The PDK used here is ASAP7 with modified .lib files: the timing, capacitance and power values were changed, while the .lef, .gds and wire RC files are unchanged. All results below are for the modified .lib, and differ from what the original PDK gives.

--- src/rtl/numlock_pkg.sv ---
// numlock_pkg: shared state codes for the number-lock button conditioner.
package numlock_pkg;
  localparam logic [1:0] DB_IDLE         = 2'b00;
  localparam logic [1:0] DB_PRESS_WAIT   = 2'b01;
  localparam logic [1:0] DB_PRESSED      = 2'b10;
  localparam logic [1:0] DB_RELEASE_WAIT = 2'b11;
endpackage

--- src/rtl/numlock_debounce_ch.sv ---
// numlock_debounce_ch: two-flop synchronizer plus counting debounce FSM for one button.
module numlock_debounce_ch
  import numlock_pkg::*;
#(
  parameter int DEBOUNCE_CYCLES = 500000,
  parameter int CNT_W           = 19
) (
  input  logic       clk,
  input  logic       reset,
  input  logic       raw,
  output logic       level,
  output logic       pulse,
  output logic [1:0] state
);
  logic             ff1;
  logic             btn_s;
  logic [1:0]       next;
  logic [CNT_W-1:0] cnt;
  logic             done;
  assign done = cnt == CNT_W'(DEBOUNCE_CYCLES - 1);
  always_ff @(posedge clk or posedge reset)
    if (reset) begin
      ff1   <= 1'b0;
      btn_s <= 1'b0;
    end else begin
      ff1   <= raw;
      btn_s <= ff1;
    end
  // The counter only runs while staying in a wait state, so every wait entry starts from zero.
  always_ff @(posedge clk or posedge reset)
    if (reset) begin
      state <= DB_IDLE;
      cnt   <= '0;
      pulse <= 1'b0;
    end else begin
      state <= next;
      cnt   <= (state[0] && next == state) ? cnt + 1'b1 : '0;
      pulse <= state == DB_PRESS_WAIT && btn_s && done;
    end
  always_comb begin
    next = state;
    case (state)
      DB_IDLE:       next = btn_s ? DB_PRESS_WAIT : DB_IDLE;
      DB_PRESS_WAIT: next = !btn_s ? DB_IDLE : done ? DB_PRESSED : DB_PRESS_WAIT;
      DB_PRESSED:    next = btn_s ? DB_PRESSED : DB_RELEASE_WAIT;
      default:       next = btn_s ? DB_PRESSED : done ? DB_IDLE : DB_RELEASE_WAIT;
    endcase
  end
  always_comb level = state[1];
endmodule

--- src/rtl/numlock_button_conditioner.sv ---
// numlock_button_conditioner: independent debounced "1" (U) and "0" (Z) button channels.
module numlock_button_conditioner
  import numlock_pkg::*;
#(
  parameter int DEBOUNCE_CYCLES = 500000,
  parameter int CNT_W           = 19
) (
  input  logic       clk,
  input  logic       reset,
  input  logic       BtnU_raw,
  input  logic       BtnZ_raw,
  output logic       U,
  output logic       Z,
  output logic       U_pulse,
  output logic       Z_pulse,
  output logic [1:0] U_state,
  output logic [1:0] Z_state
);
  numlock_debounce_ch #(.DEBOUNCE_CYCLES(DEBOUNCE_CYCLES), .CNT_W(CNT_W)) u_ch (
    .clk(clk), .reset(reset), .raw(BtnU_raw), .level(U), .pulse(U_pulse), .state(U_state)
  );
  numlock_debounce_ch #(.DEBOUNCE_CYCLES(DEBOUNCE_CYCLES), .CNT_W(CNT_W)) z_ch (
    .clk(clk), .reset(reset), .raw(BtnZ_raw), .level(Z), .pulse(Z_pulse), .state(Z_state)
  );
endmodule

--- config.mk ---
export PLATFORM = asap7
export DESIGN_NAME = numlock_button_conditioner
export DESIGN_NICKNAME = d
export VERILOG_FILES = /design/src/rtl/numlock_pkg.sv /design/src/rtl/numlock_debounce_ch.sv /design/src/rtl/numlock_button_conditioner.sv
export SDC_FILE = /design/constraint.sdc
export NUM_CORES = 1
export LEC_CHECK = 0
export BC_NLDM_LIB_FILES = /design/modified/asap7sc7p5t_AO_RVT_FF_nldm_211120.lib /design/modified/asap7sc7p5t_INVBUF_RVT_FF_nldm_220122.lib /design/modified/asap7sc7p5t_OA_RVT_FF_nldm_211120.lib /design/modified/asap7sc7p5t_SIMPLE_RVT_FF_nldm_211120.lib /design/modified/asap7sc7p5t_SEQ_RVT_FF_nldm_220123.lib
export BUFFER_PORTS_ARGS = -buffer_cell BUFx2_ASAP7_75t_R
export CORE_MARGIN = 2
export CORE_UTILIZATION = 45
export CORNER = BC
export DETAILED_ROUTE_END_ITERATION = 10
export GPL_ROUTABILITY_DRIVEN = 0
export PLACE_DENSITY = 0.74
export SKIP_CTS_REPAIR_TIMING = 1
export SLEW_MARGIN = 20
export SYNTH_ARGS = -nofsm -noshare
export SYNTH_HDL_FRONTEND = slang
export SYNTH_HIERARCHICAL = 1
export SYNTH_MINIMUM_KEEP_SIZE = 0
export SYNTH_SLANG_ARGS = --single-unit
--- constraint.sdc ---
# times in ps, capacitances in fF
create_clock -name clk -period 650 [get_ports clk]
set_input_delay 130 -clock clk [delete_from_list [all_inputs] [get_ports clk]]
set_output_delay 130 -clock clk [all_outputs]
set_load 0.5 [all_outputs]
--- asap7_excerpts/config.mk ---
# Some lines of asap7/config.mk
# The design's config.mk overrides what is set with ?=.
export DONT_USE_CELLS          = *x1p*_ASAP7* *xp*_ASAP7*
export DONT_USE_CELLS          += SDF* ICG*
export IO_PLACER_H             ?= M4
export IO_PLACER_V             ?= M5
export PLACE_DENSITY ?= 0.60
export MIN_ROUTING_LAYER       ?= M2
export MIN_CLK_ROUTING_LAYER   ?= M4
export MAX_ROUTING_LAYER       ?= M7
--- asap7_excerpts/tech.lef ---
# Some lines of asap7/lef/asap7_tech_1x_201209.lef
LAYER M2
  TYPE ROUTING ;
  DIRECTION HORIZONTAL ;
  WIDTH 0.018 ;
  PITCH 0.045 0.036 ;
END M2
LAYER M3
  TYPE ROUTING ;
  DIRECTION VERTICAL ;
  PITCH 0.036 ;
  WIDTH 0.018 ;
END M3
LAYER M4
  TYPE ROUTING ;
  DIRECTION HORIZONTAL ;
  PITCH 0.048 ;
  WIDTH 0.024 ;
END M4
LAYER M5
  TYPE ROUTING ;
  DIRECTION VERTICAL ;
  PITCH 0.048 ;
  WIDTH 0.024 ;
END M5
LAYER M6
  TYPE ROUTING ;
  DIRECTION HORIZONTAL ;
  PITCH 0.064 ;
  WIDTH 0.032 ;
END M6
LAYER M7
  TYPE ROUTING ;
  DIRECTION VERTICAL ;
  PITCH 0.064 ;
  WIDTH 0.032 ;
  TYPE ROUTING ;
  DIRECTION VERTICAL ;
END M7
# Some lines of asap7/lef/asap7sc7p5t_28_R_1x_220121a.lef
SITE asap7sc7p5t
  CLASS CORE ;
  SIZE 0.054 BY 0.270 ;
END asap7sc7p5t
--- asap7_excerpts/setRC.tcl ---
# Some lines of asap7/setRC.tcl
# Resistance in kohm and capacitance in fF, per um of wire. Final timing uses extracted values instead.
set_layer_rc -layer M2 -resistance 4.62311E-02 -capacitance 1.84542E-01
set_layer_rc -layer M3 -resistance 3.63251E-02 -capacitance 1.53955E-01
set_layer_rc -layer M4 -resistance 2.03083E-02 -capacitance 1.89434E-01
set_layer_rc -layer M5 -resistance 1.93005E-02 -capacitance 1.71593E-01
set_layer_rc -layer M6 -resistance 1.18619E-02 -capacitance 1.76146E-01
set_layer_rc -layer M7 -resistance 1.25311E-02 -capacitance 1.47030E-01
set_wire_rc -signal -resistance 3.23151E-02 -capacitance 1.73323E-01
set_wire_rc -clock -resistance 5.13971E-02 -capacitance 1.44549E-01
--- asap7_excerpts/modified/cells.lib ---
/* modified .lib: these are not the original PDK's values */
/* Excerpt of the modified library that the flow read. It holds, for a selection of cell families,
   the type with the most instances after synthesis of the first run. Some cells of the worst setup
   path after synthesis of the first run are included. Some of that path's arcs have their delay
   table, with only the index points near the path's slews and loads. Of an arc's conditions, only
   those that set its delay on the path are kept. The other tables are samples, cut to their first
   index points. All files have the units and conditions of the first. Everything else is left out.
   */
/* /design/modified/asap7sc7p5t_AO_RVT_FF_nldm_211120.lib (modified) */
library (asap7sc7p5t_AO_RVT_FF_nldm_211120) {
  delay_model : table_lookup;
  capacitive_load_unit (1,ff);
  leakage_power_unit : "1pW";
  time_unit : "1ps";
  voltage_unit : "1V";
  nom_voltage : 0.77;
  lu_table_template (delay_template_7x7_x1) {
    variable_1 : input_net_transition;
    variable_2 : total_output_net_capacitance;
  }
  cell (AO31x2_ASAP7_75t_R) {
    area : 0.23328;
    leakage_power () {
      value : 187.088;
    }
    pin (Y) {
      direction : output;
      function : "(A1 * A2 * A3) + (B)";
      max_capacitance : 92.16;
      timing () {
        related_pin : "A1";
        timing_sense : positive_unate;
        timing_type : combinational;
        cell_rise (delay_template_7x7_x1) {
          index_1 ("5, 10");
          index_2 ("1.44, 2.88, 5.76");
          values ( \
            "18.4374, 21.5008, 26.7611", \
            "20.1137, 23.1776, 28.362" \
          );
        }
      }
    }
    pin (A1) {
      direction : input;
      capacitance : 1.37264;
      rise_capacitance : 1.35447;
      fall_capacitance : 1.37264;
    }
    pin (A2) {
      direction : input;
      capacitance : 1.28501;
      rise_capacitance : 1.28501;
      fall_capacitance : 1.28319;
    }
    pin (A3) {
      direction : input;
      capacitance : 1.27384;
      rise_capacitance : 1.27384;
      fall_capacitance : 1.27209;
    }
    pin (B) {
      direction : input;
      capacitance : 1.10553;
      rise_capacitance : 1.10553;
      fall_capacitance : 1.10477;
    }
  }
}
/* /design/modified/asap7sc7p5t_INVBUF_RVT_FF_nldm_220122.lib (modified) */
library (asap7sc7p5t_INVBUF_RVT_FF_nldm_211120) {
  lu_table_template (delay_template_7x7_x1) {
    variable_1 : input_net_transition;
    variable_2 : total_output_net_capacitance;
  }
  cell (BUFx12f_ASAP7_75t_R) {
    area : 0.26244;
    pin (Y) {
      direction : output;
      function : "A";
      max_capacitance : 368.64;
      timing () {
        related_pin : "A";
        timing_sense : positive_unate;
        timing_type : combinational;
        cell_fall (delay_template_7x7_x1) {
          index_1 ("5, 10, 20");
          index_2 ("5.76, 11.52");
          values ( \
            "16.5402, 18.8985", \
            "18.704, 21.0641", \
            "22.7673, 25.1456" \
          );
        }
      }
    }
    pin (A) {
      direction : input;
      capacitance : 2.54971;
      rise_capacitance : 2.54971;
      fall_capacitance : 2.54497;
    }
  }
  cell (BUFx2_ASAP7_75t_R) {
    area : 0.0729;
    leakage_power () {
      value : 149.603;
    }
    pin (Y) {
      direction : output;
      function : "A";
      max_capacitance : 92.16;
    }
    pin (A) {
      direction : input;
      capacitance : 0.565501;
      rise_capacitance : 0.565501;
      fall_capacitance : 0.565172;
    }
  }
  cell (INVx1_ASAP7_75t_R) {
    area : 0.04374;
    leakage_power () {
      value : 61.3185;
    }
    pin (Y) {
      direction : output;
      function : "!A";
      max_capacitance : 46.08;
      timing () {
        related_pin : "A";
        timing_sense : negative_unate;
        timing_type : combinational;
        cell_rise (delay_template_7x7_x1) {
          index_1 ("5, 10, 20");
          index_2 ("0.72, 1.44, 2.88");
          values ( \
            "6.84692, 9.45037, 14.5483", \
            "8.79538, 11.6673, 16.7423", \
            "11.5528, 15.3676, 21.3788" \
          );
        }
      }
    }
    pin (A) {
      direction : input;
      capacitance : 0.916179;
      rise_capacitance : 0.916129;
      fall_capacitance : 0.916179;
    }
  }
}
/* /design/modified/asap7sc7p5t_OA_RVT_FF_nldm_211120.lib (modified) */
library (asap7sc7p5t_OA_RVT_FF_nldm_211120) {
  lu_table_template (delay_template_7x7_x1) {
    variable_1 : input_net_transition;
    variable_2 : total_output_net_capacitance;
  }
  power_lut_template (power_template_7x7_x1) {
    variable_1 : input_transition_time;
    variable_2 : total_output_net_capacitance;
  }
  cell (OA211x2_ASAP7_75t_R) {
    area : 0.11664;
    pin (Y) {
      direction : output;
      function : "(A1 * B * C) + (A2 * B * C)";
      max_capacitance : 92.16;
      timing () {
        related_pin : "A2";
        timing_sense : positive_unate;
        timing_type : combinational;
        cell_fall (delay_template_7x7_x1) {
          index_1 ("20, 40");
          index_2 ("1.44, 2.88");
          values ( \
            "34.0694, 37.636", \
            "41.2861, 44.8236" \
          );
        }
      }
    }
    pin (A1) {
      direction : input;
      capacitance : 0.660223;
      rise_capacitance : 0.6547;
      fall_capacitance : 0.660223;
    }
    pin (A2) {
      direction : input;
      capacitance : 0.695911;
      rise_capacitance : 0.695482;
      fall_capacitance : 0.695911;
    }
    pin (B) {
      direction : input;
      capacitance : 0.533161;
      rise_capacitance : 0.533161;
      fall_capacitance : 0.524955;
    }
    pin (C) {
      direction : input;
      capacitance : 0.545658;
      rise_capacitance : 0.545658;
      fall_capacitance : 0.535753;
    }
  }
  cell (OA21x2_ASAP7_75t_R) {
    area : 0.10206;
    pin (Y) {
      direction : output;
      function : "(A1 * B) + (A2 * B)";
      max_capacitance : 92.16;
      timing () {
        related_pin : "B";
        timing_sense : positive_unate;
        timing_type : combinational;
        when : "(A1 * A2)";
        cell_fall (delay_template_7x7_x1) {
          index_1 ("10, 20, 40");
          index_2 ("1.44, 2.88");
          values ( \
            "18.0931, 20.7274", \
            "22.0067, 24.6888", \
            "27.8463, 30.645" \
          );
        }
      }
    }
    pin (A1) {
      direction : input;
      capacitance : 0.754396;
      rise_capacitance : 0.744346;
      fall_capacitance : 0.754396;
    }
    pin (A2) {
      direction : input;
      capacitance : 0.791158;
      rise_capacitance : 0.791158;
      fall_capacitance : 0.791074;
    }
    pin (B) {
      direction : input;
      capacitance : 0.776312;
      rise_capacitance : 0.776312;
      fall_capacitance : 0.767687;
    }
  }
  cell (OAI21x1_ASAP7_75t_R) {
    area : 0.11664;
    leakage_power () {
      value : 130.036;
    }
    pin (Y) {
      direction : output;
      function : "(!A1 * !A2) + (!B)";
      max_capacitance : 46.08;
      internal_power () {
        related_pin : "B";
        when : "(!A1 * A2)";
        rise_power (power_template_7x7_x1) {
          index_1 ("5, 10, 20");
          index_2 ("0.72, 1.44, 2.88");
          values ( \
            "0.399015, 0.40673, 0.417461", \
            "0.389771, 0.394427, 0.404264", \
            "0.389881, 0.393415, 0.397096" \
          );
        }
      }
    }
    pin (A1) {
      direction : input;
      capacitance : 1.51184;
      rise_capacitance : 1.51184;
      fall_capacitance : 1.4944;
    }
    pin (A2) {
      direction : input;
      capacitance : 1.31628;
      rise_capacitance : 1.31468;
      fall_capacitance : 1.31628;
    }
    pin (B) {
      direction : input;
      capacitance : 1.68225;
      rise_capacitance : 1.68149;
      fall_capacitance : 1.68225;
    }
  }
}
/* /design/modified/asap7sc7p5t_SIMPLE_RVT_FF_nldm_211120.lib (modified) */
library (asap7sc7p5t_SIMPLE_RVT_FF_nldm_250407) {
  lu_table_template (delay_template_7x7) {
    variable_1 : input_net_transition;
    variable_2 : total_output_net_capacitance;
  }
  power_lut_template (power_template_7x7) {
    variable_1 : input_transition_time;
    variable_2 : total_output_net_capacitance;
  }
  cell (AND3x1_ASAP7_75t_R) {
    area : 0.08748;
    cell_leakage_power : 93.4993;
    leakage_power () {
      value : 93.4993;
    }
    pin (Y) {
      direction : output;
      function : "(A * B * C)";
      max_capacitance : 46.08;
      timing () {
        related_pin : "A";
        timing_sense : positive_unate;
        timing_type : combinational;
        cell_rise (delay_template_7x7) {
          index_1 ("5, 10, 20");
          index_2 ("0.72, 1.44, 2.88");
          values ( \
            "19.7223, 22.9277, 28.4011", \
            "21.2946, 24.4822, 29.9471", \
            "24.4113, 27.6156, 33.0977" \
          );
        }
      }
      internal_power () {
        related_pin : "C";
        rise_power (power_template_7x7) {
          index_1 ("5, 10, 20");
          index_2 ("0.72, 1.44, 2.88");
          values ( \
            "0.387474, 0.397996, 0.410694", \
            "0.376048, 0.386457, 0.399195", \
            "0.365448, 0.372257, 0.383604" \
          );
        }
      }
    }
    pin (A) {
      direction : input;
      capacitance : 0.685988;
      rise_capacitance : 0.685043;
      fall_capacitance : 0.685988;
    }
    pin (B) {
      direction : input;
      capacitance : 0.643069;
      rise_capacitance : 0.643069;
      fall_capacitance : 0.63134;
    }
    pin (C) {
      direction : input;
      capacitance : 0.677688;
      rise_capacitance : 0.677688;
      fall_capacitance : 0.665152;
    }
  }
  cell (NAND2x1_ASAP7_75t_R) {
    area : 0.08748;
    cell_leakage_power : 169.413;
    leakage_power () {
      value : 169.413;
    }
    pin (Y) {
      direction : output;
      function : "(!A) + (!B)";
      max_capacitance : 46.08;
      timing () {
        related_pin : "A";
        timing_sense : negative_unate;
        timing_type : combinational;
        cell_rise (delay_template_7x7) {
          index_1 ("5, 10");
          index_2 ("0.72, 1.44, 2.88");
          values ( \
            "14.7344, 18.5387, 25.9337", \
            "17.8486, 21.6756, 29.1209" \
          );
        }
      }
    }
    pin (A) {
      direction : input;
      capacitance : 1.2732;
      rise_capacitance : 1.2732;
      fall_capacitance : 1.23347;
    }
    pin (B) {
      direction : input;
      capacitance : 1.27505;
      rise_capacitance : 1.27315;
      fall_capacitance : 1.27505;
    }
  }
  cell (NOR2x1_ASAP7_75t_R) {
    area : 0.08748;
    cell_leakage_power : 73.8554;
    leakage_power () {
      value : 73.8554;
    }
    pin (Y) {
      direction : output;
      function : "(!A * !B)";
      max_capacitance : 46.08;
      timing () {
        related_pin : "A";
        timing_sense : negative_unate;
        timing_type : combinational;
        cell_rise (delay_template_7x7) {
          index_1 ("5, 10, 20");
          index_2 ("0.72, 1.44, 2.88");
          values ( \
            "7.55087, 9.65316, 13.765", \
            "8.90717, 11.0766, 15.2089", \
            "10.6545, 13.241, 17.8328" \
          );
        }
      }
    }
    pin (A) {
      direction : input;
      capacitance : 1.22017;
      rise_capacitance : 1.17908;
      fall_capacitance : 1.22017;
    }
    pin (B) {
      direction : input;
      capacitance : 1.23669;
      rise_capacitance : 1.23669;
      fall_capacitance : 1.2345;
    }
  }
  cell (OR5x1_ASAP7_75t_R) {
    area : 0.11664;
    cell_leakage_power : 94.9878;
    leakage_power () {
      value : 94.9878;
    }
    pin (Y) {
      direction : output;
      function : "(A) + (B) + (C) + (D) + (E)";
      max_capacitance : 46.08;
      timing () {
        related_pin : "A";
        timing_sense : positive_unate;
        timing_type : combinational;
        cell_fall (delay_template_7x7) {
          index_1 ("40, 80");
          index_2 ("0.72, 1.44, 2.88");
          values ( \
            "34.658, 38.0258, 43.3919", \
            "42.4617, 45.7311, 51.1341" \
          );
        }
      }
      timing () {
        related_pin : "E";
        timing_sense : positive_unate;
        timing_type : combinational;
        cell_fall (delay_template_7x7) {
          index_1 ("20, 40");
          index_2 ("1.44, 2.88, 5.76, 11.52");
          values ( \
            "38.4467, 43.8082, 52.6293, 67.9517", \
            "40.9349, 46.3019, 55.1559, 70.4865" \
          );
        }
      }
    }
    pin (A) {
      direction : input;
      capacitance : 0.726195;
      rise_capacitance : 0.726195;
      fall_capacitance : 0.723758;
    }
    pin (B) {
      direction : input;
      capacitance : 0.668772;
      rise_capacitance : 0.654188;
      fall_capacitance : 0.668772;
    }
    pin (C) {
      direction : input;
      capacitance : 0.666207;
      rise_capacitance : 0.650915;
      fall_capacitance : 0.666207;
    }
    pin (D) {
      direction : input;
      capacitance : 0.666726;
      rise_capacitance : 0.650246;
      fall_capacitance : 0.666726;
    }
    pin (E) {
      direction : input;
      capacitance : 0.718911;
      rise_capacitance : 0.701381;
      fall_capacitance : 0.718911;
    }
  }
  cell (TIEHIx1_ASAP7_75t_R) {
    area : 0.04374;
    cell_leakage_power : 1.50483;
    leakage_power () {
      value : 1.50483;
    }
    pin (H) {
      direction : output;
      function : "1";
    }
  }
  cell (XOR2x2_ASAP7_75t_R) {
    area : 0.16038;
    cell_leakage_power : 320.172;
    leakage_power () {
      value : 320.172;
    }
    pin (Y) {
      direction : output;
      function : "(A * !B) + (!A * B)";
      max_capacitance : 92.16;
      timing () {
        related_pin : "A";
        timing_sense : non_unate;
        timing_type : combinational;
        cell_rise (delay_template_7x7) {
          index_1 ("5, 10");
          index_2 ("1.44, 2.88");
          values ( \
            "37.7881, 42.0173", \
            "40.1885, 44.4244" \
          );
        }
      }
    }
    pin (A) {
      direction : input;
      capacitance : 1.47382;
      rise_capacitance : 1.3597;
      fall_capacitance : 1.47382;
    }
    pin (B) {
      direction : input;
      capacitance : 1.60098;
      rise_capacitance : 1.60098;
      fall_capacitance : 1.5913;
    }
  }
}
/* /design/modified/asap7sc7p5t_SEQ_RVT_FF_nldm_220123.lib (modified) */
library (asap7sc7p5t_SEQ_RVT_FF_nldm_220123) {
  lu_table_template (delay_template_7x7) {
    variable_1 : input_net_transition;
    variable_2 : total_output_net_capacitance;
  }
  power_lut_template (passive_power_template_7x1) {
    variable_1 : input_transition_time;
  }
  cell (DFFASRHQNx1_ASAP7_75t_R) {
    area : 0.37908;
    leakage_power () {
      value : 255.499;
    }
    pin (QN) {
      direction : output;
      function : "IQN";
      max_capacitance : 46.08;
      timing () {
        related_pin : "CLK";
        timing_sense : non_unate;
        timing_type : rising_edge;
        cell_fall (delay_template_7x7) {
          index_1 ("5, 10");
          index_2 ("2.88, 5.76, 11.52");
          values ( \
            "75.7457, 91.3516, 116.52", \
            "78.2371, 93.8383, 119.005" \
          );
        }
      }
    }
    pin (CLK) {
      direction : input;
      capacitance : 0.649066;
      rise_capacitance : 0.649066;
      fall_capacitance : 0.648816;
      internal_power () {
        when : "(!D * !RESETN * !SETN * !QN)";
        rise_power (passive_power_template_7x1) {
          index_1 ("5, 10, 20");
          values ( \
            "0.304395, 0.299991, 0.295725" \
          );
        }
      }
    }
    pin (D) {
      direction : input;
      capacitance : 0.804223;
      rise_capacitance : 0.804223;
      fall_capacitance : 0.800459;
    }
    pin (RESETN) {
      direction : input;
      capacitance : 1.03575;
      rise_capacitance : 1.03575;
      fall_capacitance : 1.03239;
    }
    pin (SETN) {
      direction : input;
      capacitance : 1.50215;
      rise_capacitance : 1.49912;
      fall_capacitance : 1.50215;
    }
    ff (IQN,IQNN) {
      clear : "!SETN";
      clocked_on : "CLK";
      next_state : "!D";
      preset : "!RESETN";
    }
  }
}
Results with the modified .lib:
# Use of the excerpt's cells after synthesis of the first run
# synth_cell_usage
lib_cell	count	area_um2
DFFASRHQNx1	48	18.196
INVx1	26	1.137
AND3x1	23	2.012
OAI21x1	15	1.750
NAND2x1	13	1.137
OR5x1	10	1.166
XOR2x2	9	1.443
BUFx2	7	0.510
OA21x2	4	0.408
NOR2x1	4	0.350
OA211x2	3	0.350
BUFx12f	2	0.525
TIEHIx1	2	0.087
AO31x2	1	0.233
types not in the excerpt (22)	77	8.486
total	244	37.791

# Cell delays on the worst setup path before layout of the first run
# No wires, ideal clock.
# synth_launch
kind	register to register
launch_clock_arrival_ps	0.0
# synth_arcs
lib_cell	pins	edge_in_out	in_slew_ps	load_cap_fF	cell_delay_ps
DFFASRHQNx1	CLK -> QN	rise -> fall	0.0	5.69	88.5
OR5x1	A -> Y	fall -> fall	65.0	2.23	45.8
OR5x1	E -> Y	fall -> fall	20.9	3.51	45.9
OA211x2	A2 -> Y	fall -> fall	27.0	1.30	36.2
BUFx6f	A -> Y	fall -> fall	14.0	8.25	23.5
BUFx12f	A -> Y	fall -> fall	14.2	8.82	21.7
OA21x2	B -> Y	fall -> fall	11.0	0.80	17.3
# synth_capture
arrival_time_ps	278.9
required_time_ps	640.7
setup_slack_ps	361.8

Results with the modified .lib:
==> results.json, run 1 <==
{
  "outcome": "finished clean",
  "setup_viol": 0,
  "final_area_um2": 41.3,
  "yosysSeqAreaShare": 0.481,
  "hold_viol": 0,
  "setup-tns-final_ps": 0,
  "root_buffer": "BUFx2",
  "maxCapViolations": 0,
  "route.m4.wl_um": 39,
  "path_clk_slew_ps": 55,
  "wl_m2_um": 211,
  "slowest_stage": "DFFASRHQNx1",
  "cts.htree.levels": 2,
  "synthCells": 244,
  "yosysWarnings": 34,
  "initial_utilization": 0.468,
  "cellLeakagePower_nw": 28.4,
  "io_pins": 12,
  "slew-limit-headroom": 0.264,
  "drcViolationCount": 0,
  "crit_buf_inv": 0,
  "yosys-top-cells-count": "48 x DFFASRHQNx1, 26 x INVx1, 23 x AND3x1",
  "cp_top_family": "simple AND/OR/NAND/NOR gates",
  "yosysMostFrequentCell": "DFFASRHQNx1",
  "cts_tree": "done",
  "fmax_ghz": 2.78,
  "postRouteAntennaNets": 0,
  "setup_slack_ps": 290,
  "vias": 2251,
  "gr-total-overflow": 0,
  "syn_area_per_cell_um2": 0.155,
  "p_sw_mw": 0.0553,
  "core_area_um2": 80.8,
  "grt_start_max_net_pins": 25,
  "nNetsFinal": 295,
  "rsz0062_at_grt": "no",
  "p_comb_frac": 0.085,
  "synth_cell_types": 36,
  "worstSetupStartpointType": "flop",
  "worstPathCellList": "OR5x1, OR5x1, OA211x2, OA211x2",
  "yosysTopAreaCellShare": 0.481,
  "clock_latency_ps": 62,
  "whs_ps": 51.6,
  "slew_violations": 0,
  "io_buffers": 11,
  "syn_to_final_growth_pct": 9.26,
  "synth_area_leader_cell": "DFFASRHQNx1",
  "placed_cell_area_um2": 40.3,
  "die_y_um": 13.2,
  "dp_slack_ps": 295,
  "tightest_slew_ps": 236,
  "timing.final.crit_share": 0.554,
  "p_per_area_nw_per_um2": 3330,
  "placementRows": 33,
  "drt_wl_total_um": 549,
  "synthArstFlopShare": 1.00,
  "syn_area_um2": 37.8,
  "p_clk_frac": 0.472,
  "worstSetupPathType": "flop to flop",
  "swShare": 0.402,
  "hp-class": "input pin to flop",
  "end_kind": "flop",
  "highest_layer": "M5",
  "crit_path_max_incr_delay_ps": 109,
  "fp.dieW_um": 13.2,
  "clock_skew_ps": 7.68,
  "grt_pass1_vias": 2122,
  "first_pass_iters": 3,
  "synth_ff_type": "DFFASRHQNx1",
  "clock-sinks": 48,
  "p_int_mw": 0.0822,
  "cp.arrival_ps": 425,
  "hpwl_um": 400,
  "worstPathMaxFanout": 19,
  "yosys_register_bits": 48,
  "grt.total_usage": 0.0387,
  "wl_m3_um": 287,
  "crit_required_ps": 715,
  "synth_area_leaders": "DFFASRHQNx1 48%, AND3x1 5.3%, OAI21x1 4.6%",
  "die_area_um2": 173,
  "antennaDiodeCount": 0,
  "grt_pass1_wl_um": 925,
  "fillers": 408,
  "drt_iter0_markers": 84,
  "min_period_ps": 360,
  "drive_gt1_frac": 0.267,
  "numCtsBuffers": 5,
  "p_seq_frac": 0.443,
  "peakVddDrop_v": 0.00100,
  "drt-vias-per-instance": 6.29,
  "cts_max_path_buffers": 2,
  "wl_per_cell_um": 1.53
}
## state kept, by name, summed over array words and instances (netlist names)
| register | count |
|---|---|
| u_ch/btn_s | 1 |
| u_ch/state | 2 |
| z_ch/ff1 | 1 |
| u_ch/pulse | 1 |
| z_ch/btn_s | 1 |
| u_ch/cnt | 19 |
| z_ch/state | 2 |
| z_ch/cnt | 19 |
| z_ch/pulse | 1 |
| u_ch/ff1 | 1 |
## power by group through the flow
stage	logic (mW)	clock network (mW)	registers [mW]
5_1_grt	0.0124	0.0697	0.0613
2_1_floorplan	0.0111	0	0.0622
3_3_place_gp	0.0108	0	0.0624
6_report	0.0117	0.0649	0.0610
4_1_cts	0.0109	0.0660	0.0610
3_5_place_dp	0.0109	0	0.0625
## area by class of cell
class / count / area [um^2] / share of cell area
sequential: 48 / 18.2 / 0.441
tie: 48 / 2.10 / 0.0508
clock inverter: 2 / 0.160 / 0.00388
inverter: 26 / 1.14 / 0.0275
multi-input combinational: 149 / 16.2 / 0.392
timing repair buffer: 13 / 1.09 / 0.0265
clock buffer: 6 / 0.510 / 0.0124
tap: 66 / 1.92 / 0.0466
## path summary, 6_finish.rpt
kind	from	end	slack, ps	cells past startpoint
max in group asynchronous	reset	z_ch/btn_s	497	2
min reg2reg	u_ch/ff1	u_ch/btn_s	52	1
min	BtnU_raw	u_ch/ff1	52	1
max	z_ch/cnt[0]	z_ch/cnt[13]	290	4
min in group asynchronous	reset	u_ch/cnt[9]	58	2
max reg2reg	z_ch/cnt[0]	z_ch/cnt[13]	290	4
## layout by cell type (no fill, tap or decap), types with 2 or more instances in the layout
cell type / count
AND2x2: 5
AND2x4: 4
AND3x1: 23
AND4x1: 8
AND4x2: 5
BUFx2: 16
BUFx6f: 3
DFFASRHQNx1: 48
INVx1: 26
NAND2x1: 13
NOR2x1: 4
OA211x2: 3
OA21x2: 4
OAI21x1: 15
OR2x2: 7
OR2x4: 4
OR3x1: 9
OR3x2: 7
OR4x1: 5
OR4x2: 3
OR5x1: 10
TIEHIx1: 48
XNOR2x2: 2
XOR2x2: 9
## metrics by stage
| step | total power [mW] | std cells | util |
|---|---|---|---|
| after global routing | 0.143 | 358 | 0.511 |
| after CTS | 0.138 | 356 | 0.507 |
| after global placement | 0.0733 | 348 | 0.499 |
| final | 0.138 | 358 | 0.511 |
| after floorplan | 0.0732 | 290 | - |
| after detailed placement | 0.0734 | 348 | 0.499 |
## metal layers
| metal | vias up | global-route usage |
|---|---|---|
| M1 | 878 | - |
| M2 | 1291 | 0.0801 |
| M3 | 75 | 0.0821 |
| M4 | 7 | 0.0153 |
| M5 | 0 | 0.00990 |
| M6 | 0 | 0 |
| M7 | - | 0 |
## logic make-up (layout without fill, tap and decap cells)
logic type | count (synthesis) | after routing | share of synthesized area
other | 2 | 48 | 0.00231
XOR/XNOR | 12 | 12 | 0.0513
buffers and inverters | 45 | 47 | 0.0883
AND/OR/NAND/NOR | 111 | 111 | 0.293
flip-flops | 48 | 48 | 0.481
AO/OA/AOI/OAI | 26 | 26 | 0.0837
No activity file was read; power rests on OpenSTA's default activity.
==> inputs of run 2 (changes only) <==
Settings changed: PLACE_DENSITY 0.74 to 0.77.
Clock period 650 ps to 290 ps, I/O delays scaled along.
Results with the modified .lib:
==> run 2 against run 1 <==
Against the previous run: sequential power rose by 120%; critical path depth up 1; first-iteration DRC count fell by 40%; flip-flop and latch count did not move; cell area grew 8.1%; die area did not move; largest cell class unchanged; highest routed layer unchanged.
==> results.json, run 2 (same netlist as run 1, synthesis figures left out) <==
{
  "hp-class": "input pin to async pin",
  "rr_worst_depth": 5,
  "cp.arrival_ps": 324,
  "min_period_ps": 284,
  "cts_tree": "done",
  "io_pins": 12,
  "cp-startpoint": "u_ch/cnt[3]",
  "drcViolationCount": 0,
  "cts.htree.levels": 2,
  "worstPathMaxFanout": 6,
  "die_area_um2": 173,
  "drt_iter0_markers": 50,
  "drt_wl_total_um": 602,
  "fp.dieW_um": 13.2,
  "fillers": 394,
  "initial_utilization": 0.468,
  "gr-total-overflow": 0,
  "postRouteAntennaNets": 0,
  "root_buffer": "BUFx2",
  "worstSetupPathType": "flop to flop",
  "numCtsBuffers": 5,
  "antennaDiodeCount": 0,
  "r2r_start": "u_ch/cnt[3]",
  "maxCapViolations": 0,
  "first_pass_iters": 3,
  "grt_pass1_vias": 2286,
  "wl_per_cell_um": 1.52,
  "hpwl_um": 457,
  "grt.total_usage": 0.0421,
  "outcome": "finished clean",
  "grt_start_max_net_pins": 25,
  "core_area_um2": 80.8,
  "path_clk_slew_ps": 52,
  "clock_latency_ps": 60,
  "slew-limit-headroom": 0.644,
  "placementRows": 33,
  "peakVddDrop_v": 0.00303,
  "grt_pass1_wl_um": 998,
  "r2r_slack_ps": 6,
  "cts_max_path_buffers": 2,
  "p_per_area_nw_per_um2": 6700,
  "timing.final.crit_share": 0.979,
  "clock-sinks": 48,
  "top_regs": "u_ch/cnt (19), z_ch/cnt (19)",
  "final_cell_mix": "48 x DFFASRHQNx1, 48 x TIEHIx1, 35 x BUFx3",
  "tightest_slew_ps": 114,
  "slew_violations": 0,
  "syn_to_final_growth_pct": 18.1,
  "final_util": 0.552,
  "placed_cell_area_um2": 43.2,
  "vias": 2443,
  "drive_gt1_frac": 0.353,
  "drt-vias-per-instance": 6.15,
  "end_kind": "flop",
  "final_area_um2": 44.6,
  "fmax_ghz": 3.52,
  "nNetsFinal": 334,
  "clock_skew_ps": 6.65,
  "worstSetupStartpointType": "flop",
  "hold_viol": 0,
  "crit_required_ps": 330,
  "setup_viol": 0,
  "io_buffers": 11,
  "die_y_um": 13.2,
  "cellLeakagePower_nw": 38.0
}
==> run 2: changes by cell type in the layout (fill, tap and decap cells not counted) <==
cell / previous run / this run
INVx5: 1 / 0
BUFx2: 16 / 20
BUFx3: 0 / 35
INVx3: 0 / 1
==> run 2: power by group <==
group,internal [mW],switching [mW],total [mW]
Sequential,0.133,0.00211,0.135
Clock,0.0364,0.0971,0.134
Combinational,0.00867,0.0213,0.0300
Total,0.178,0.121,0.299
==> run 2: final cells by class <==
cell class | instances | area (um^2) | area share
Tie cell | 48 | 2.10 | 0.0471
Timing Repair Buffer | 52 | 4.51 | 0.101
Multi-Input combinational cell | 149 | 16.2 | 0.362
Inverter | 26 | 1.14 | 0.0255
Sequential cell | 48 | 18.2 | 0.408
Clock inverter | 2 | 0.131 | 0.00294
Clock buffer | 6 | 0.452 | 0.0101
Tap cell | 66 | 1.92 | 0.0431
==> run 2: final timing paths <==
kind,to
max in group asynchronous,z_ch/cnt[14]
min in group clk,u_ch/ff1
worst min register to register,u_ch/btn_s
worst min-delay path,z_ch/cnt[2]
worst max-delay path,u_ch/cnt[15]
worst max register to register,u_ch/cnt[15]
==> run 2: worst max-delay path, cell delays in order (launching register included) <==
cell         delay [ps]
DFFASRHQNx1          97
OR5x2                54
OR3x2                38
BUFx6f               26
OAI21x1              13
AND4x2               33
==> run 2: per-stage QoR <==
| stage | TNS [ps] | setup WS (ps) | total power [mW] | hold slack (ps) | instances |
|---|---|---|---|---|---|
| after floorplan | 0 | 1.82 | 0.164 | 41.8 | 290 |
| after global placement | 0 | 12.6 | 0.167 | 53.3 | 380 |
| after detailed placement | 0 | 10.4 | 0.167 | 53.5 | 380 |
| after CTS | -6.98 | -6.98 | 0.298 | -17.6 | 388 |
| after global routing | -0.296 | -0.296 | 0.311 | 4.20 | 397 |
| final | 0 | 5.95 | 0.299 | 3.13 | 397 |
==> run 2: per-layer routing <==
metal | GRT usage | up-vias | routed length, um
M7 | 0 | - | 0
M6 | 0 | 0 | 0
M5 | 0.00737 | 0 | 6
M4 | 0.0160 | 7 | 43
M3 | 0.0925 | 98 | 328
M2 | 0.0868 | 1381 | 224
M1 | - | 957 | -
==> inputs of run 3 (changes only) <==
Settings changed: PLACE_DENSITY 0.77 to 0.66.
Results with the modified .lib:
==> run 3 against run 2 <==
Against the previous run: critical path depth decreased by 1; utilization decreased by 0.20 points; first-iteration DRC count decreased by 28%; worst hold slack improved by 3.7 ps; die area unchanged; sequential share of layout area increased by 0.15 points; flip-flop and latch count unchanged; non-clock buffer count decreased by 1; fmax increased by 0.45%; clock power about the same; cell count decreased by 0.25%; cell area decreased by 0.36%.
==> results.json, run 3 (same netlist as run 1, synthesis figures left out) <==
{
  "grt_start_max_net_pins": 25,
  "p_per_area_nw_per_um2": 6810,
  "die_y_um": 13.2,
  "slew_violations": 0,
  "rr_worst_depth": 4,
  "hold_viol": 0,
  "end_kind": "flop",
  "syn_to_final_growth_pct": 17.6,
  "clock-sinks": 48,
  "outcome": "finished clean",
  "min_period_ps": 283,
  "cts.htree.levels": 2,
  "die_area_um2": 173,
  "timing.final.crit_share": 0.975,
  "worstPathMaxFanout": 12,
  "tightest_slew_ps": 128,
  "drt_wl_total_um": 624,
  "setup-tns-final_ps": 0,
  "final_cell_mix": "48 x DFFASRHQNx1, 48 x TIEHIx1, 37 x BUFx3",
  "hpwl_um": 468,
  "setup_viol": 0,
  "worstSetupStartpointType": "flop",
  "clock_latency_ps": 62,
  "cp.arrival_ps": 321,
  "seqCellArea_um2": 18.2,
  "clock_skew_ps": 7.76,
  "path_clk_slew_ps": 52,
  "nNetsFinal": 333,
  "top_regs": "u_ch/cnt (19), z_ch/cnt (19)",
  "fin_cells": 396,
  "rsz0062_at_grt": "no",
  "drcViolationCount": 0,
  "initial_utilization": 0.468,
  "numCtsBuffers": 5,
  "crit_required_ps": 328,
  "core_area_um2": 80.8,
  "maxCapViolations": 0,
  "fillers": 473,
  "wl_per_cell_um": 1.58,
  "gr-total-overflow": 0,
  "peakVddDrop_v": 0.00267,
  "postRouteAntennaNets": 0,
  "wl_m2_um": 272,
  "hp-class": "input pin to async pin",
  "cts_tree": "done",
  "worstSetupPathType": "flop to flop",
  "fmax_ghz": 3.54,
  "vias": 2476,
  "worstPathCellList": "OR5x2, OR3x2, XNOR2x2, AND3x1",
  "whs_ps": 6.85,
  "numPlacedInstances": 381,
  "wl_m3_um": 304,
  "route.m4.wl_um": 34,
  "grt_pass1_wl_um": 1030,
  "grt.total_usage": 0.0446,
  "placementRows": 33,
  "first_pass_iters": 3,
  "slowest_stage": "DFFASRHQNx1",
  "cellLeakagePower_nw": 37.1,
  "drive_gt1_frac": 0.352,
  "multi_input_area_um2": 16.2,
  "crit_path_max_incr_delay_ps": 90,
  "antennaDiodeCount": 0,
  "io_buffers": 11,
  "fp.dieW_um": 13.2,
  "p_total_mw": 0.303,
  "io_pins": 12,
  "cts_max_path_buffers": 2,
  "slew-limit-headroom": 0.601,
  "drt_iter0_markers": 36,
  "root_buffer": "BUFx2",
  "grt_pass1_vias": 2205,
  "drt-vias-per-instance": 6.25
}
[run 3: changes by cell type in the layout (fill, tap and decap cells not counted), sizes merged]
cell and change:
INV -1
[run 3: area by class of cell]
type                            instances  area share
Sequential cell                        48       0.409
Multi-Input combinational cell        149       0.364
Timing Repair Buffer                   51      0.0968
Tie cell                               48      0.0472
Tap cell                               66      0.0433
Inverter                               26      0.0256
Clock buffer                            7      0.0121
Clock inverter                          1     0.00197
[run 3: where the power goes]
part | internal, mW | switching, mW
sequential | 0.133 | 0.00223
clock | 0.0415 | 0.0953
combinational | 0.00906 | 0.0216
[run 3: final timing paths]
check / startpoint / end / slack [ps]
worst max-delay path: u_ch/cnt[4] / u_ch/cnt[13] / 7
worst min-delay path: reset / u_ch/cnt[0] / 7
worst max register to register: u_ch/cnt[4] / u_ch/cnt[13] / 7
worst min register to register: u_ch/ff1 / u_ch/btn_s / 52
max in group asynchronous: reset / z_ch/cnt[0] / 200
min in group clk: BtnU_raw / u_ch/ff1 / 15
[run 3: metal layers]
metal	share of wire	vias to the layer above	track usage
M1	-	954	-
M3	0.49	82	0.0843
M4	0.054	12	0.0115
M5	0.021	0	0.0129
M6	0	0	0
M2	0.44	1428	0.109
M7	0	-	0
[run 3: stage by stage]
step                       util  setup slack, ps  instance area (um^2)
final                     0.550             7.23                  44.5
after global routing      0.550             1.19                  44.5
after CTS                 0.543           -0.499                  43.9
after detailed placement  0.535             14.3                  43.3
after global placement    0.535             17.9                  43.3
after floorplan               -             1.82                  39.8
[run 3: worst max-delay path, delay by kind of cell (launching register included)]
kind,cells,cell delay (ps)
simple gates,3,123
flops,1,90
xor+xnor,1,45
